<file path="config.mk">
export PLATFORM = asap7
export DESIGN_NAME = chaotic_lorenz_gen
export DESIGN_NICKNAME = d
export VERILOG_FILES = /design/src/rtl/chaotic_pkg.sv /design/src/rtl/lorenz_step_dp.sv /design/src/rtl/chaotic_lorenz_gen.sv
export SDC_FILE = /design/constraint.sdc
export NUM_CORES = 2
export LEC_CHECK = 0
export BUFFER_PORTS_ARGS = -buffer_cell BUFx2_ASAP7_75t_R
export CAP_MARGIN = 20
export CORE_MARGIN = 1.2
export CORE_UTILIZATION = 65
export CORNER = WC
export DETAILED_ROUTE_END_ITERATION = 7
export PLACE_DENSITY = 0.9
export SLEW_MARGIN = 20
export SYNTH_ARGS = -nofsm -noshare
export SYNTH_HDL_FRONTEND = slang
export SYNTH_HIERARCHICAL = 1
export SYNTH_MINIMUM_KEEP_SIZE = 0
export SYNTH_SLANG_ARGS = --single-unit
</file>
<file path="constraint.sdc">
# times in ps, capacitances in fF
create_clock -name clk -period 3000 [get_ports clk]
set_clock_uncertainty 5 [all_clocks]
set_input_delay 450 -clock clk [delete_from_list [all_inputs] [get_ports clk]]
set_output_delay 450 -clock clk [all_outputs]
set_load 3 [all_outputs]
</file>
<file path="src/rtl/chaotic_pkg.sv">
// Shared constants, FSM encoding and fixed-point helpers for the chaotic Lorenz generator.
package chaotic_pkg;

  localparam int unsigned WIDE_W  = 128;
  localparam int unsigned RHO_INT = 28;

  // beta ~= 2 + 2^-1 + 2^-3 + 2^-5 + 2^-7
  localparam int unsigned BETA_SHIFTS [4] = '{1, 3, 5, 7};

  typedef logic signed [WIDE_W-1:0] wide_t;

  typedef enum logic [2:0] {
    IDLE   = 3'd0,
    MUL_A  = 3'd1,
    MUL_B  = 3'd2,
    UPDATE = 3'd3,
    DONE   = 3'd4
  } state_t;

  function automatic wide_t rho_q(input int unsigned frac_bits);
    return wide_t'(RHO_INT) <<< frac_bits;
  endfunction

  // Clamp to the range of a signed w-bit word; caller truncates to w bits.
  function automatic wide_t sat_signed(input wide_t v, input int unsigned w);
    wide_t hi;
    wide_t lo;
    hi = (wide_t'(1) <<< (w - 1)) - wide_t'(1);
    lo = -(wide_t'(1) <<< (w - 1));
    if (v > hi) return hi;
    if (v < lo) return lo;
    return v;
  endfunction

  // Offset-binary mapping; caller truncates to w bits, which supplies the wrap.
  function automatic wide_t map_phase(input wide_t s, input int unsigned w,
                                      input int unsigned sh);
    return (s <<< sh) ^ (wide_t'(1) <<< (w - 1));
  endfunction

endpackage

</file>
<file path="src/rtl/lorenz_step_dp.sv">
// Combinational forward-Euler Lorenz update from old state and registered products.
module lorenz_step_dp
  import chaotic_pkg::*;
#(
  parameter int unsigned PHASE_WIDTH = 32,
  parameter int unsigned DT_SHIFT    = 8
) (
  input  logic signed [PHASE_WIDTH-1:0] x_i,
  input  logic signed [PHASE_WIDTH-1:0] y_i,
  input  logic signed [PHASE_WIDTH-1:0] z_i,
  input  logic signed [PHASE_WIDTH-1:0] pa_i,
  input  logic signed [PHASE_WIDTH-1:0] pb_i,
  output logic signed [PHASE_WIDTH-1:0] x_o,
  output logic signed [PHASE_WIDTH-1:0] y_o,
  output logic signed [PHASE_WIDTH-1:0] z_o
);

  localparam int unsigned IW = PHASE_WIDTH + 8;

  logic signed [IW-1:0] xe, ye, ze, pae, pbe;
  logic signed [IW-1:0] dyx, dx, dy, dz, bz;

  always_comb begin
    xe  = IW'(x_i);
    ye  = IW'(y_i);
    ze  = IW'(z_i);
    pae = IW'(pa_i);
    pbe = IW'(pb_i);

    dyx = ye - xe;
    dx  = (dyx <<< 3) + (dyx <<< 1);
    dy  = pae - ye;
    bz  = ze <<< 1;
    for (int unsigned i = 0; i < $size(BETA_SHIFTS); i++) begin
      bz = bz + (ze >>> BETA_SHIFTS[i]);
    end
    dz  = pbe - bz;

    x_o = PHASE_WIDTH'(sat_signed(wide_t'(xe + (dx >>> DT_SHIFT)), PHASE_WIDTH));
    y_o = PHASE_WIDTH'(sat_signed(wide_t'(ye + (dy >>> DT_SHIFT)), PHASE_WIDTH));
    z_o = PHASE_WIDTH'(sat_signed(wide_t'(ze + (dz >>> DT_SHIFT)), PHASE_WIDTH));
  end

endmodule

</file>
<file path="src/rtl/chaotic_lorenz_gen.sv">
// Fixed-point discrete Lorenz generator: each ctrl pulse runs ITERS_PER_CTRL Euler
// steps through one shared multiplier, then strobes the offset-binary mapped state.
module chaotic_lorenz_gen
  import chaotic_pkg::*;
#(
  parameter int unsigned            PHASE_WIDTH    = 32,
  parameter int unsigned            FRAC_BITS      = 24,
  parameter int unsigned            DT_SHIFT       = 8,
  parameter int unsigned            ITERS_PER_CTRL = 1,
  parameter int unsigned            OUT_SHIFT      = 2,
  parameter logic [PHASE_WIDTH-1:0] INIT_X         = 32'h0100_0000,
  parameter logic [PHASE_WIDTH-1:0] INIT_Y         = 32'h0100_0000,
  parameter logic [PHASE_WIDTH-1:0] INIT_Z         = 32'h0100_0000
) (
  input  logic                   clk,
  input  logic                   rst_n,
  input  logic                   chaotic_ctrl,
  input  logic                   seed_load,
  input  logic [PHASE_WIDTH-1:0] seed_x,
  input  logic [PHASE_WIDTH-1:0] seed_y,
  input  logic [PHASE_WIDTH-1:0] seed_z,
  output logic                   chaotic_valid,
  output logic [PHASE_WIDTH-1:0] chaotic_x,
  output logic [PHASE_WIDTH-1:0] chaotic_y,
  output logic [PHASE_WIDTH-1:0] chaotic_z,
  output logic                   busy,
  output logic                   ctrl_overrun
);

  localparam int unsigned PW2 = 2 * PHASE_WIDTH;

  state_t state_q, state_d;

  logic signed [PHASE_WIDTH-1:0] x_q, x_d, y_q, y_d, z_q, z_d;
  logic signed [PHASE_WIDTH-1:0] pa_q, pa_d, pb_q, pb_d;
  logic signed [PHASE_WIDTH-1:0] nx, ny, nz;
  logic signed [PHASE_WIDTH-1:0] rz_sat, mul_b, prod_sat;
  logic signed [PW2-1:0]         prod;
  logic [PHASE_WIDTH-1:0]        ox_q, ox_d, oy_q, oy_d, oz_q, oz_d;
  logic [7:0]                    cnt_q, cnt_d;
  logic [8:0]                    cnt_inc;
  logic                          valid_q, valid_d, ovr_q, ovr_d;

  // Single multiplier: x*(RHO-z) in MUL_A, x*y in MUL_B.
  always_comb begin
    rz_sat   = PHASE_WIDTH'(sat_signed(rho_q(FRAC_BITS) - wide_t'(z_q), PHASE_WIDTH));
    mul_b    = (state_q == MUL_B) ? y_q : rz_sat;
    prod     = PW2'(x_q) * PW2'(mul_b);
    prod_sat = PHASE_WIDTH'(sat_signed(wide_t'(prod >>> FRAC_BITS), PHASE_WIDTH));
  end

  lorenz_step_dp #(
    .PHASE_WIDTH (PHASE_WIDTH),
    .DT_SHIFT    (DT_SHIFT)
  ) u_step (
    .x_i  (x_q),
    .y_i  (y_q),
    .z_i  (z_q),
    .pa_i (pa_q),
    .pb_i (pb_q),
    .x_o  (nx),
    .y_o  (ny),
    .z_o  (nz)
  );

  always_comb begin
    state_d = state_q;
    x_d     = x_q;
    y_d     = y_q;
    z_d     = z_q;
    pa_d    = pa_q;
    pb_d    = pb_q;
    ox_d    = ox_q;
    oy_d    = oy_q;
    oz_d    = oz_q;
    cnt_d   = cnt_q;
    cnt_inc = {1'b0, cnt_q} + 9'd1;
    valid_d = 1'b0;
    ovr_d   = chaotic_ctrl && (state_q != IDLE);

    case (state_q)
      IDLE: begin
        // Seed and ctrl together: the iteration starts from the freshly loaded seed.
        if (seed_load) begin
          x_d = $signed(seed_x);
          y_d = $signed(seed_y);
          z_d = $signed(seed_z);
        end
        if (chaotic_ctrl) state_d = MUL_A;
      end
      MUL_A: begin
        pa_d    = prod_sat;
        state_d = MUL_B;
      end
      MUL_B: begin
        pb_d    = prod_sat;
        state_d = UPDATE;
      end
      UPDATE: begin
        x_d     = nx;
        y_d     = ny;
        z_d     = nz;
        cnt_d   = cnt_inc[7:0];
        state_d = (cnt_inc < 9'(ITERS_PER_CTRL)) ? MUL_A : DONE;
      end
      DONE: begin
        valid_d = 1'b1;
        ox_d    = PHASE_WIDTH'(map_phase(wide_t'(x_q), PHASE_WIDTH, OUT_SHIFT));
        oy_d    = PHASE_WIDTH'(map_phase(wide_t'(y_q), PHASE_WIDTH, OUT_SHIFT));
        oz_d    = PHASE_WIDTH'(map_phase(wide_t'(z_q), PHASE_WIDTH, OUT_SHIFT));
        cnt_d   = '0;
        state_d = IDLE;
      end
      default: state_d = IDLE;
    endcase
  end

  always_ff @(posedge clk) begin
    if (!rst_n) begin
      state_q <= IDLE;
      x_q     <= INIT_X;
      y_q     <= INIT_Y;
      z_q     <= INIT_Z;
      pa_q    <= '0;
      pb_q    <= '0;
      ox_q    <= '0;
      oy_q    <= '0;
      oz_q    <= '0;
      cnt_q   <= '0;
      valid_q <= 1'b0;
      ovr_q   <= 1'b0;
    end else begin
      state_q <= state_d;
      x_q     <= x_d;
      y_q     <= y_d;
      z_q     <= z_d;
      pa_q    <= pa_d;
      pb_q    <= pb_d;
      ox_q    <= ox_d;
      oy_q    <= oy_d;
      oz_q    <= oz_d;
      cnt_q   <= cnt_d;
      valid_q <= valid_d;
      ovr_q   <= ovr_d;
    end
  end

  assign chaotic_valid = valid_q;
  assign chaotic_x     = ox_q;
  assign chaotic_y     = oy_q;
  assign chaotic_z     = oz_q;
  assign busy          = (state_q != IDLE);
  assign ctrl_overrun  = ovr_q;

endmodule

</file>
<file path="asap7_excerpts/config.mk">
# Excerpt of asap7/config.mk
# The design's config.mk overrides what is set with ?=.
export DONT_USE_CELLS          = *x1p*_ASAP7* *xp*_ASAP7*
export DONT_USE_CELLS          += SDF* ICG*
export IO_PLACER_H             ?= M4
export IO_PLACER_V             ?= M5
export MIN_ROUTING_LAYER       ?= M2
export MIN_CLK_ROUTING_LAYER   ?= M4
export MAX_ROUTING_LAYER       ?= M7
</file>
<file path="asap7_excerpts/tech.lef">
# Excerpt of asap7/lef/asap7_tech_1x_201209.lef
LAYER M1
  TYPE ROUTING ;
  DIRECTION VERTICAL ;
  PITCH 0.036 ;
  WIDTH 0.018 ;
END M1
LAYER M2
  TYPE ROUTING ;
  DIRECTION HORIZONTAL ;
  WIDTH 0.018 ;
  PITCH 0.045 0.036 ;
END M2
LAYER M3
  TYPE ROUTING ;
  DIRECTION VERTICAL ;
  PITCH 0.036 ;
  WIDTH 0.018 ;
END M3
LAYER M4
  TYPE ROUTING ;
  DIRECTION HORIZONTAL ;
  PITCH 0.048 ;
  WIDTH 0.024 ;
END M4
LAYER M5
  TYPE ROUTING ;
  DIRECTION VERTICAL ;
  PITCH 0.048 ;
  WIDTH 0.024 ;
END M5
LAYER M6
  TYPE ROUTING ;
  DIRECTION HORIZONTAL ;
  PITCH 0.064 ;
  WIDTH 0.032 ;
END M6
LAYER M7
  TYPE ROUTING ;
  DIRECTION VERTICAL ;
  PITCH 0.064 ;
  WIDTH 0.032 ;
  TYPE ROUTING ;
  DIRECTION VERTICAL ;
END M7
# Excerpt of asap7/lef/asap7sc7p5t_28_R_1x_220121a.lef
SITE asap7sc7p5t
  CLASS CORE ;
  SIZE 0.054 BY 0.270 ;
END asap7sc7p5t
</file>
<file path="asap7_excerpts/setRC.tcl">
# Excerpt of asap7/setRC.tcl
# kohm/um and fF/um, for estimates until the routed wires are extracted.
set_layer_rc -layer M2 -resistance 4.62311E-02 -capacitance 1.84542E-01
set_layer_rc -layer M3 -resistance 3.63251E-02 -capacitance 1.53955E-01
set_layer_rc -layer M4 -resistance 2.03083E-02 -capacitance 1.89434E-01
set_layer_rc -layer M5 -resistance 1.93005E-02 -capacitance 1.71593E-01
set_layer_rc -layer M6 -resistance 1.18619E-02 -capacitance 1.76146E-01
set_layer_rc -layer M7 -resistance 1.25311E-02 -capacitance 1.47030E-01
set_wire_rc -signal -resistance 3.23151E-02 -capacitance 1.73323E-01
set_wire_rc -clock -resistance 5.13971E-02 -capacitance 1.44549E-01
</file>
<file path="asap7_excerpts/cells.lib">
/* An excerpt, not the whole library; the values are those that the flow read. It holds, for a
   selection of cell families, the type with the most total area after synthesis. Some cells of the
   worst setup path after synthesis are included. Some of that path's arcs have their delay table,
   in full. The other tables are samples, cut to their first index points. Units and nominal
   conditions, the same in each file, are given once. Other cells, attributes and tables are
   omitted. */
/* asap7/lib/NLDM/asap7sc7p5t_INVBUF_RVT_SS_nldm_220122.lib.gz */
library (asap7sc7p5t_INVBUF_RVT_SS_nldm_211120) {
  delay_model : table_lookup;
  capacitive_load_unit (1,ff);
  leakage_power_unit : "1pW";
  time_unit : "1ps";
  voltage_unit : "1V";
  input_threshold_pct_fall : 50;
  input_threshold_pct_rise : 50;
  nom_temperature : 100;
  nom_voltage : 0.63;
  output_threshold_pct_fall : 50;
  output_threshold_pct_rise : 50;
  slew_lower_threshold_pct_fall : 10;
  slew_lower_threshold_pct_rise : 10;
  slew_upper_threshold_pct_fall : 90;
  slew_upper_threshold_pct_rise : 90;
  operating_conditions (PVT_0P63V_100C) {
    process : 1;
    temperature : 100;
    voltage : 0.63;
  }
  cell (INVx1_ASAP7_75t_R) {
    area : 0.04374;
    leakage_power () {
      value : 707.158;
    }
    pin (Y) {
      direction : output;
      function : "!A";
    }
    pin (A) {
      direction : input;
      capacitance : 0.578766;
      rise_capacitance : 0.578766;
      fall_capacitance : 0.578112;
    }
  }
}
/* asap7/lib/NLDM/asap7sc7p5t_SIMPLE_RVT_SS_nldm_211120.lib.gz */
library (asap7sc7p5t_SIMPLE_RVT_SS_nldm_211120) {
  lu_table_template (delay_template_7x7_x1) {
    variable_1 : input_net_transition;
    variable_2 : total_output_net_capacitance;
  }
  power_lut_template (power_template_7x7_x1) {
    variable_1 : input_transition_time;
    variable_2 : total_output_net_capacitance;
  }
  cell (FAx1_ASAP7_75t_R) {
    area : 0.20412;
    leakage_power () {
      value : 2874.07;
    }
    pin (CON) {
      direction : output;
      function : "(!A * !B) + (!A * !CI) + (!B * !CI)";
      internal_power () {
        related_pin : "CI";
        when : "(!A * B)";
        rise_power (power_template_7x7_x1) {
          index_1 ("5, 10");
          index_2 ("0.72, 1.44");
          values ( \
            "0.164031, 0.164615", \
            "0.163031, 0.16404" \
          );
        }
      }
    }
    pin (SN) {
      direction : output;
      function : "(A * B * !CI) + (A * !B * CI) + (!A * B * CI) + (!A * !B * !CI)";
    }
    pin (A) {
      direction : input;
      capacitance : 1.68142;
      rise_capacitance : 1.68142;
      fall_capacitance : 1.67812;
    }
    pin (B) {
      direction : input;
      capacitance : 1.83977;
      rise_capacitance : 1.83875;
      fall_capacitance : 1.83977;
    }
    pin (CI) {
      direction : input;
      capacitance : 1.3961;
      rise_capacitance : 1.3915;
      fall_capacitance : 1.3961;
    }
  }
  cell (NAND2x1_ASAP7_75t_R) {
    area : 0.08748;
    pin (Y) {
      direction : output;
      function : "(!A) + (!B)";
      timing () {
        related_pin : "B";
        timing_sense : negative_unate;
        timing_type : combinational;
        cell_fall (delay_template_7x7_x1) {
          index_1 ("5, 10, 20, 40, 80, 160, 320");
          index_2 ("0.72, 1.44, 2.88, 5.76, 11.52, 23.04, 46.08");
          values ( \
            "9.04854, 12.295, 18.7377, 31.3295, 56.5121, 106.926, 207.685", \
            "10.6959, 13.9157, 20.2713, 32.9274, 58.1465, 108.504, 209.284", \
            "13.6523, 17.3212, 23.6727, 36.3268, 61.5266, 111.892, 212.49", \
            "17.6222, 22.6604, 30.5918, 43.5317, 68.4885, 118.522, 219.377", \
            "22.5577, 29.4689, 40.4363, 56.6554, 82.4762, 132.469, 232.882", \
            "28.3729, 38.0318, 53.0942, 75.6394, 108.877, 159.779, 261.03", \
            "34.65, 47.8183, 68.7592, 99.8869, 144.873, 213.552, 318.866" \
          );
        }
      }
    }
    pin (A) {
      direction : input;
      capacitance : 0.924899;
      rise_capacitance : 0.924899;
      fall_capacitance : 0.89242;
    }
    pin (B) {
      direction : input;
      capacitance : 0.924444;
      rise_capacitance : 0.924352;
      fall_capacitance : 0.924444;
    }
  }
  cell (NOR2x1_ASAP7_75t_R) {
    area : 0.08748;
    leakage_power () {
      value : 1352.53;
    }
    pin (Y) {
      direction : output;
      function : "(!A * !B)";
    }
    pin (A) {
      direction : input;
      capacitance : 0.940205;
      rise_capacitance : 0.913092;
      fall_capacitance : 0.940205;
    }
    pin (B) {
      direction : input;
      capacitance : 0.955654;
      rise_capacitance : 0.955654;
      fall_capacitance : 0.953931;
    }
  }
  cell (OR4x1_ASAP7_75t_R) {
    area : 0.10206;
    pin (Y) {
      direction : output;
      function : "(A) + (B) + (C) + (D)";
      timing () {
        related_pin : "C";
        timing_sense : positive_unate;
        timing_type : combinational;
        cell_fall (delay_template_7x7_x1) {
          index_1 ("5, 10, 20, 40, 80, 160, 320");
          index_2 ("0.72, 1.44, 2.88, 5.76, 11.52, 23.04, 46.08");
          values ( \
            "55.8305, 62.1563, 72.2673, 88.9718, 118.536, 174.891, 286.385", \
            "56.8317, 63.1459, 73.2411, 89.9646, 119.531, 175.885, 287.384", \
            "58.7006, 65.0076, 75.1061, 91.827, 121.428, 177.756, 289.253", \
            "62.1578, 68.4598, 78.5703, 95.2756, 124.853, 181.19, 292.716", \
            "68.5641, 74.97, 85.1382, 101.969, 131.607, 187.915, 299.43", \
            "77.4539, 84.1589, 94.863, 112.248, 142.525, 199.155, 310.546", \
            "92.0786, 99.2649, 110.555, 128.498, 159.276, 216.44, 328.729" \
          );
        }
      }
    }
    pin (A) {
      direction : input;
      capacitance : 0.553988;
      rise_capacitance : 0.553988;
      fall_capacitance : 0.55117;
    }
    pin (B) {
      direction : input;
      capacitance : 0.50988;
      rise_capacitance : 0.503481;
      fall_capacitance : 0.50988;
    }
    pin (C) {
      direction : input;
      capacitance : 0.505853;
      rise_capacitance : 0.497947;
      fall_capacitance : 0.505853;
    }
    pin (D) {
      direction : input;
      capacitance : 0.524946;
      rise_capacitance : 0.515291;
      fall_capacitance : 0.524946;
    }
  }
  cell (XNOR2x2_ASAP7_75t_R) {
    area : 0.16038;
    leakage_power () {
      value : 3279.96;
    }
    pin (Y) {
      direction : output;
      function : "(A * B) + (!A * !B)";
    }
    pin (A) {
      direction : input;
      capacitance : 0.902191;
      rise_capacitance : 0.901377;
      fall_capacitance : 0.902191;
    }
    pin (B) {
      direction : input;
      capacitance : 0.858791;
      rise_capacitance : 0.858791;
      fall_capacitance : 0.773648;
    }
  }
}
</file>
* The excerpt's cells in the synthesized netlist
Cells by type:
- FAx1 | count 1130, total area 230.656 um^2
- INVx1 | count 2386, total area 104.364 um^2
- XNOR2x2 | count 503, total area 80.671 um^2
- NOR2x1 | count 877, total area 76.720 um^2
- NAND2x1 | count 421, total area 36.829 um^2
- OR4x1 | count 52, total area 5.307 um^2
- types not in the excerpt (49) | count 3974, total area 466.720 um^2
- all cells | count 9343, total area 1001.267 um^2

* Worst setup path after synthesis, arc by arc
No wires, ideal clock.
Start of the path: path kind reg2reg, launch clock arrival 0.0 ps
Arcs:
- DFFHQNx1 | timing arc CLK to QN, edges rise to fall, slew at the input 0.0 ps, load 1.91 fF, cell delay 79.7 ps
- INVx1 | timing arc A to Y, edges fall to rise, slew at the input 44.9 ps, load 22.25 fF, cell delay 162.2 ps
- NAND2x1 | timing arc A to Y, edges rise to fall, slew at the input 317.5 ps, load 2.57 fF, cell delay 58.4 ps
- OR5x1 | timing arc E to Y, edges fall to fall, slew at the input 73.5 ps, load 2.31 fF, cell delay 94.9 ps
- AND2x2 | timing arc A to Y, edges fall to fall, slew at the input 43.3 ps, load 3.53 fF, cell delay 49.9 ps
- BUFx2 | timing arc A to Y, edges fall to fall, slew at the input 25.8 ps, load 4.52 fF, cell delay 44.1 ps
- AO32x1 | timing arc A1 to Y, edges fall to fall, slew at the input 29.7 ps, load 0.51 fF, cell delay 44.7 ps
- BUFx2 | timing arc A to Y, edges fall to fall, slew at the input 16.8 ps, load 3.89 fF, cell delay 39.2 ps
- XNOR2x2 | timing arc A to Y, edges fall to fall, slew at the input 26.6 ps, load 0.49 fF, cell delay 42.5 ps
- OR2x2 | timing arc B to Y, edges fall to fall, slew at the input 14.2 ps, load 0.51 fF, cell delay 33.8 ps
- BUFx2 | timing arc A to Y, edges fall to fall, slew at the input 13.2 ps, load 2.42 fF, cell delay 33.6 ps
- FAx1 | timing arc B to SN, edges fall to rise, slew at the input 19.6 ps, load 4.03 fF, cell delay 145.6 ps
- [18 not listed]
- NAND2x1 | timing arc B to Y, edges rise to fall, slew at the input 20.6 ps, load 0.36 fF, cell delay 11.9 ps
- OA211x2 | timing arc B to Y, edges fall to fall, slew at the input 11.5 ps, load 2.47 fF, cell delay 59.3 ps
- AND4x1 | timing arc D to Y, edges fall to fall, slew at the input 29.8 ps, load 0.51 fF, cell delay 30.8 ps
- OR4x1 | timing arc C to Y, edges fall to fall, slew at the input 11.3 ps, load 0.77 fF, cell delay 57.5 ps
- AO211x2 | timing arc B to Y, edges fall to fall, slew at the input 22.9 ps, load 0.99 fF, cell delay 38.4 ps
- OR5x1 | timing arc D to Y, edges fall to fall, slew at the input 14.5 ps, load 0.52 fF, cell delay 69.6 ps
- OR4x1 | timing arc D to Y, edges fall to fall, slew at the input 24.0 ps, load 1.00 fF, cell delay 62.8 ps
- OA31x2 | timing arc A3 to Y, edges fall to fall, slew at the input 25.4 ps, load 4.78 fF, cell delay 52.8 ps
- OR2x2 | timing arc B to Y, edges fall to fall, slew at the input 37.0 ps, load 1.12 fF, cell delay 42.9 ps
- BUFx6f | timing arc A to Y, edges fall to fall, slew at the input 17.4 ps, load 8.69 fF, cell delay 34.1 ps
- BUFx12f | timing arc A to Y, edges fall to fall, slew at the input 21.8 ps, load 5.42 fF, cell delay 29.5 ps
- OA21x2 | timing arc A2 to Y, edges fall to fall, slew at the input 12.6 ps, load 0.52 fF, cell delay 34.8 ps
At the end point: arrival 2410.1 ps, data required time 2985.8 ps, setup slack 575.7 ps

==> metrics.yaml <==
ant_nets: 0
cts_max_level: 1
path_class: "reg -> reg"
cts_sinks: 255
insertedDiodeCount: 0
clk_pin_slew_worst_paths_ps: 32
tritoncts: "done"
fin_crit_sh_pct: 88.8
ys.flop_type: "DFFHQNx1"
first_iter_violations: 2076
critPathRequiredTime_ps: 3120
fmax_mhz: 376
hold_path_end: "state_q[1]$_SDFFE_PN0P_"
design_area_mm2: 0.00100
reg2reg_from: "z_q[3]$_SDFFE_PN0P_"
nNetsFinal: 10300
max_cap_viol_count: 0
grt_pass1_wl_mm: 39.9
io_pins: 199
min_delay_path_depth: 1
top_layer: "M7"
cp_slowest_cell: "FAx1"
clk_path_buf_depth: 3
cts_setup_buffers: 0
async_reset_ff_share_pct: 0
reg2reg_depth: 40
drt_wl_total_mm: 26.7
die_h_um: 41.6
worstMarginPinSlew_ps: 262
rsz0062_at_grt: "false"
synth_cell_types: 55
min_path_type: "reg -> reg"
synthToLayoutAreaGrowth_pct: -0.0237
track_usage_pct: 18.1
ys_seq_area_share_pct: 7.43
grt-ovfl-total: 0
slew_viol_final: 0
grt_max_degree: 128
dp_hpwl_mm: 21.8
grt_pass1_vias: 72800
setup_viol: 0
die_area_mm2: 0.00173
layout-drive-gt1-share_pct: 32.1
max-slew-margin-rel_pct: 18.0
wl_m4_mm: 5.21
syn_inst: 9343
worstPathMaxFanout: 28
slowest_delay_ps: 166
via_per_inst: 8.12
dpl_cell_area_um2: 988
worstHoldStart: "state_q[2]$_SDFFE_PN0P_"
end_kind: "flop"
status: "finished, final reports clean"
period_minus_slack_ps: 2663
critPathLaunchType: "flop"
ys_ff_latch: 255
hold_viol: 0
ys_warn_count: 33
initial_core_util_pct: 65.7
root_buffer: "BUFx8"
cts_made_buffers: 16
hold_buffers: 0
fill_cells: 6382
port_buffers: 192
wl_per_cell_um: 2.83
rows: 144
r2r_slack_ps: 337
routed-wl-m3_mm: 13.2
clk_latency_ps: 139
num_vias: 76600
post-route-drc-count: 0
r2r-end: "pb_q[4]$_SDFFE_PN0P_"
cts.repair.resized: 0
fp.dieW_um: 41.6
netlist_area_mm2: 0.00100
syn_avg_cell_area_um2: 0.107
core_mm2: 0.00152
cp_data_arrival_time_ps: 2783
dr.pass1.iters: 5
m2_length_mm: 6.23
fin_setup_tns_ps: 0
finalWeightedCongestion: 0.679
-- registers in the layout, indices dropped and copies added, names as in the netlist, 30 cells and up --
| name | flops |
|---|---|
| y_q | 32 |
| x_q | 32 |
| pa_q | 32 |
| chaotic_y | 30 |
| chaotic_x | 30 |
| chaotic_z | 30 |
| pb_q | 32 |
| z_q | 32 |
-- logic make-up (layout without fill, tap and decap cells) --
| kind of cell | after synthesis | after routing | synth area share, % |
|---|---|---|---|
| adders and majority gates | 1402 | 1402 | 26.6 |
| other | 1 | 6 | 0.00437 |
| AOI/OAI and AO/OA | 1321 | 1321 | 15.4 |
| DFF | 255 | 255 | 7.43 |
| and+or+nand+nor | 2557 | 2557 | 23.1 |
| buffers and inverters | 3052 | 2777 | 15.4 |
| xor gates and xnor gates | 755 | 755 | 12.1 |
-- per-layer routing --
layer	GRT usage, %	up-vias
M7	0.259	-
M4	7.97	1364
M3	37.5	8441
M2	35.1	41600
M6	0.0318	12
M1	-	25100
M5	7.82	83
-- cells in the final DEF (no fill, tap or decap), types with 13 or more instances in the layout --
| cell | instances |
|---|---|
| INVx1 | 2383 |
| FAx1 | 1130 |
| NOR2x1 | 877 |
| XNOR2x2 | 503 |
| AND2x2 | 485 |
| NAND2x1 | 421 |
| AO21x1 | 320 |
| OA21x2 | 310 |
| BUFx2 | 303 |
| MAJx2 | 272 |
| OA211x2 | 272 |
| OR2x2 | 259 |
| XOR2x2 | 240 |
| DFFHQNx1 | 223 |
| AND3x1 | 164 |
| OR3x1 | 154 |
| OAI21x1 | 80 |
| AOI21x1 | 63 |
| OR4x1 | 52 |
| AND4x1 | 51 |
| AO221x1 | 36 |
| NAND3x1 | 31 |
| DFFHQNx2 | 30 |
| AO32x1 | 28 |
| AO211x2 | 26 |
| AO22x1 | 25 |
| AO32x2 | 23 |
| AO31x2 | 23 |
| NOR3x1 | 22 |
| AOI211x1 | 22 |
| OA31x2 | 22 |
| BUFx3 | 21 |
| OR5x1 | 16 |
| OAI22x1 | 15 |
| OA22x2 | 15 |
| AND5x1 | 14 |
| BUFx16f | 13 |
-- cell type report --
class,instances,area (µm²),area share (%)
flip-flops and latches,255,74.9,7.48
inverters,2389,105,10.4
clock buffers,17,4.90,0.489
tie cells,6,0.262,0.0262
well taps,361,10.5,1.05
multi-input cells,6035,773,77.2
repair buffers,360,29.8,2.98
clock inverters,11,3.50,0.350
-- critical path: cells and delay by family (launching register included) --
family / cells / cell delay, ps
fa+ha+maj: 8 / 684
compound gates: 8 / 438
xor+xnor: 1 / 90
buf+inv: 9 / 377
simple gates: 14 / 913
flops: 1 / 113
-- synthesized netlist by cell type, drive strengths merged (31+ instances only) --
cell type | number | area, µm²
AND2 | 487 | 42.7
OR2 | 260 | 22.8
XNOR2 | 514 | 82.6
OA211 | 272 | 31.7
AND3 | 164 | 14.3
OR3 | 155 | 13.6
OAI21 | 80 | 9.33
NAND3 | 31 | 4.97
DFFHQN | 255 | 74.4
NAND2 | 425 | 37.4
AO21 | 326 | 28.6
BUF | 663 | 50.1
AND4 | 52 | 5.32
OR4 | 52 | 5.31
OA21 | 310 | 31.6
AO221 | 36 | 5.25
AO32 | 51 | 5.95
INV | 2389 | 105
AOI21 | 63 | 7.35
NOR2 | 877 | 76.7
XOR2 | 241 | 38.7
FA | 1130 | 231
MAJ | 272 | 35.7
-- metrics by stage --
| step | std cells | setup WS, ps | utilization, % | hold slack, ps |
|---|---|---|---|---|
| after floorplan | 9348 | 576 | - | 92.7 |
| after global placement | 9371 | 445 | 64.8 | 102 |
| after detailed placement | 9378 | 389 | 64.8 | 103 |
| after CTS | 9406 | 371 | 65.4 | 101 |
| after global routing | 9434 | 262 | 65.7 | 105 |
| final | 9434 | 337 | 65.7 | 102 |
-- how the worst max path moves through the flow --
stage,startpoint,cells past startpoint,slack [ps],endpoint
after global routing,z_q[0]$_SDFFE_PN0P_,40,262,pb_q[27]$_SDFFE_PN0P_
final,z_q[3]$_SDFFE_PN0P_,40,337,pb_q[4]$_SDFFE_PN0P_
after detailed placement,z_q[0]$_SDFFE_PN0P_,40,389,pb_q[4]$_SDFFE_PN0P_
after floorplan,z_q[31]$_SDFFE_PN0P_,41,576,pb_q[10]$_SDFFE_PN0P_
after CTS,z_q[0]$_SDFFE_PN0P_,40,371,pb_q[27]$_SDFFE_PN0P_
after global placement,z_q[0]$_SDFFE_PN0P_,42,445,pb_q[0]$_SDFFE_PN0P_
Power is not shown: default switching activity piles up to over one toggle a cycle in this logic, so the estimate is an artifact.
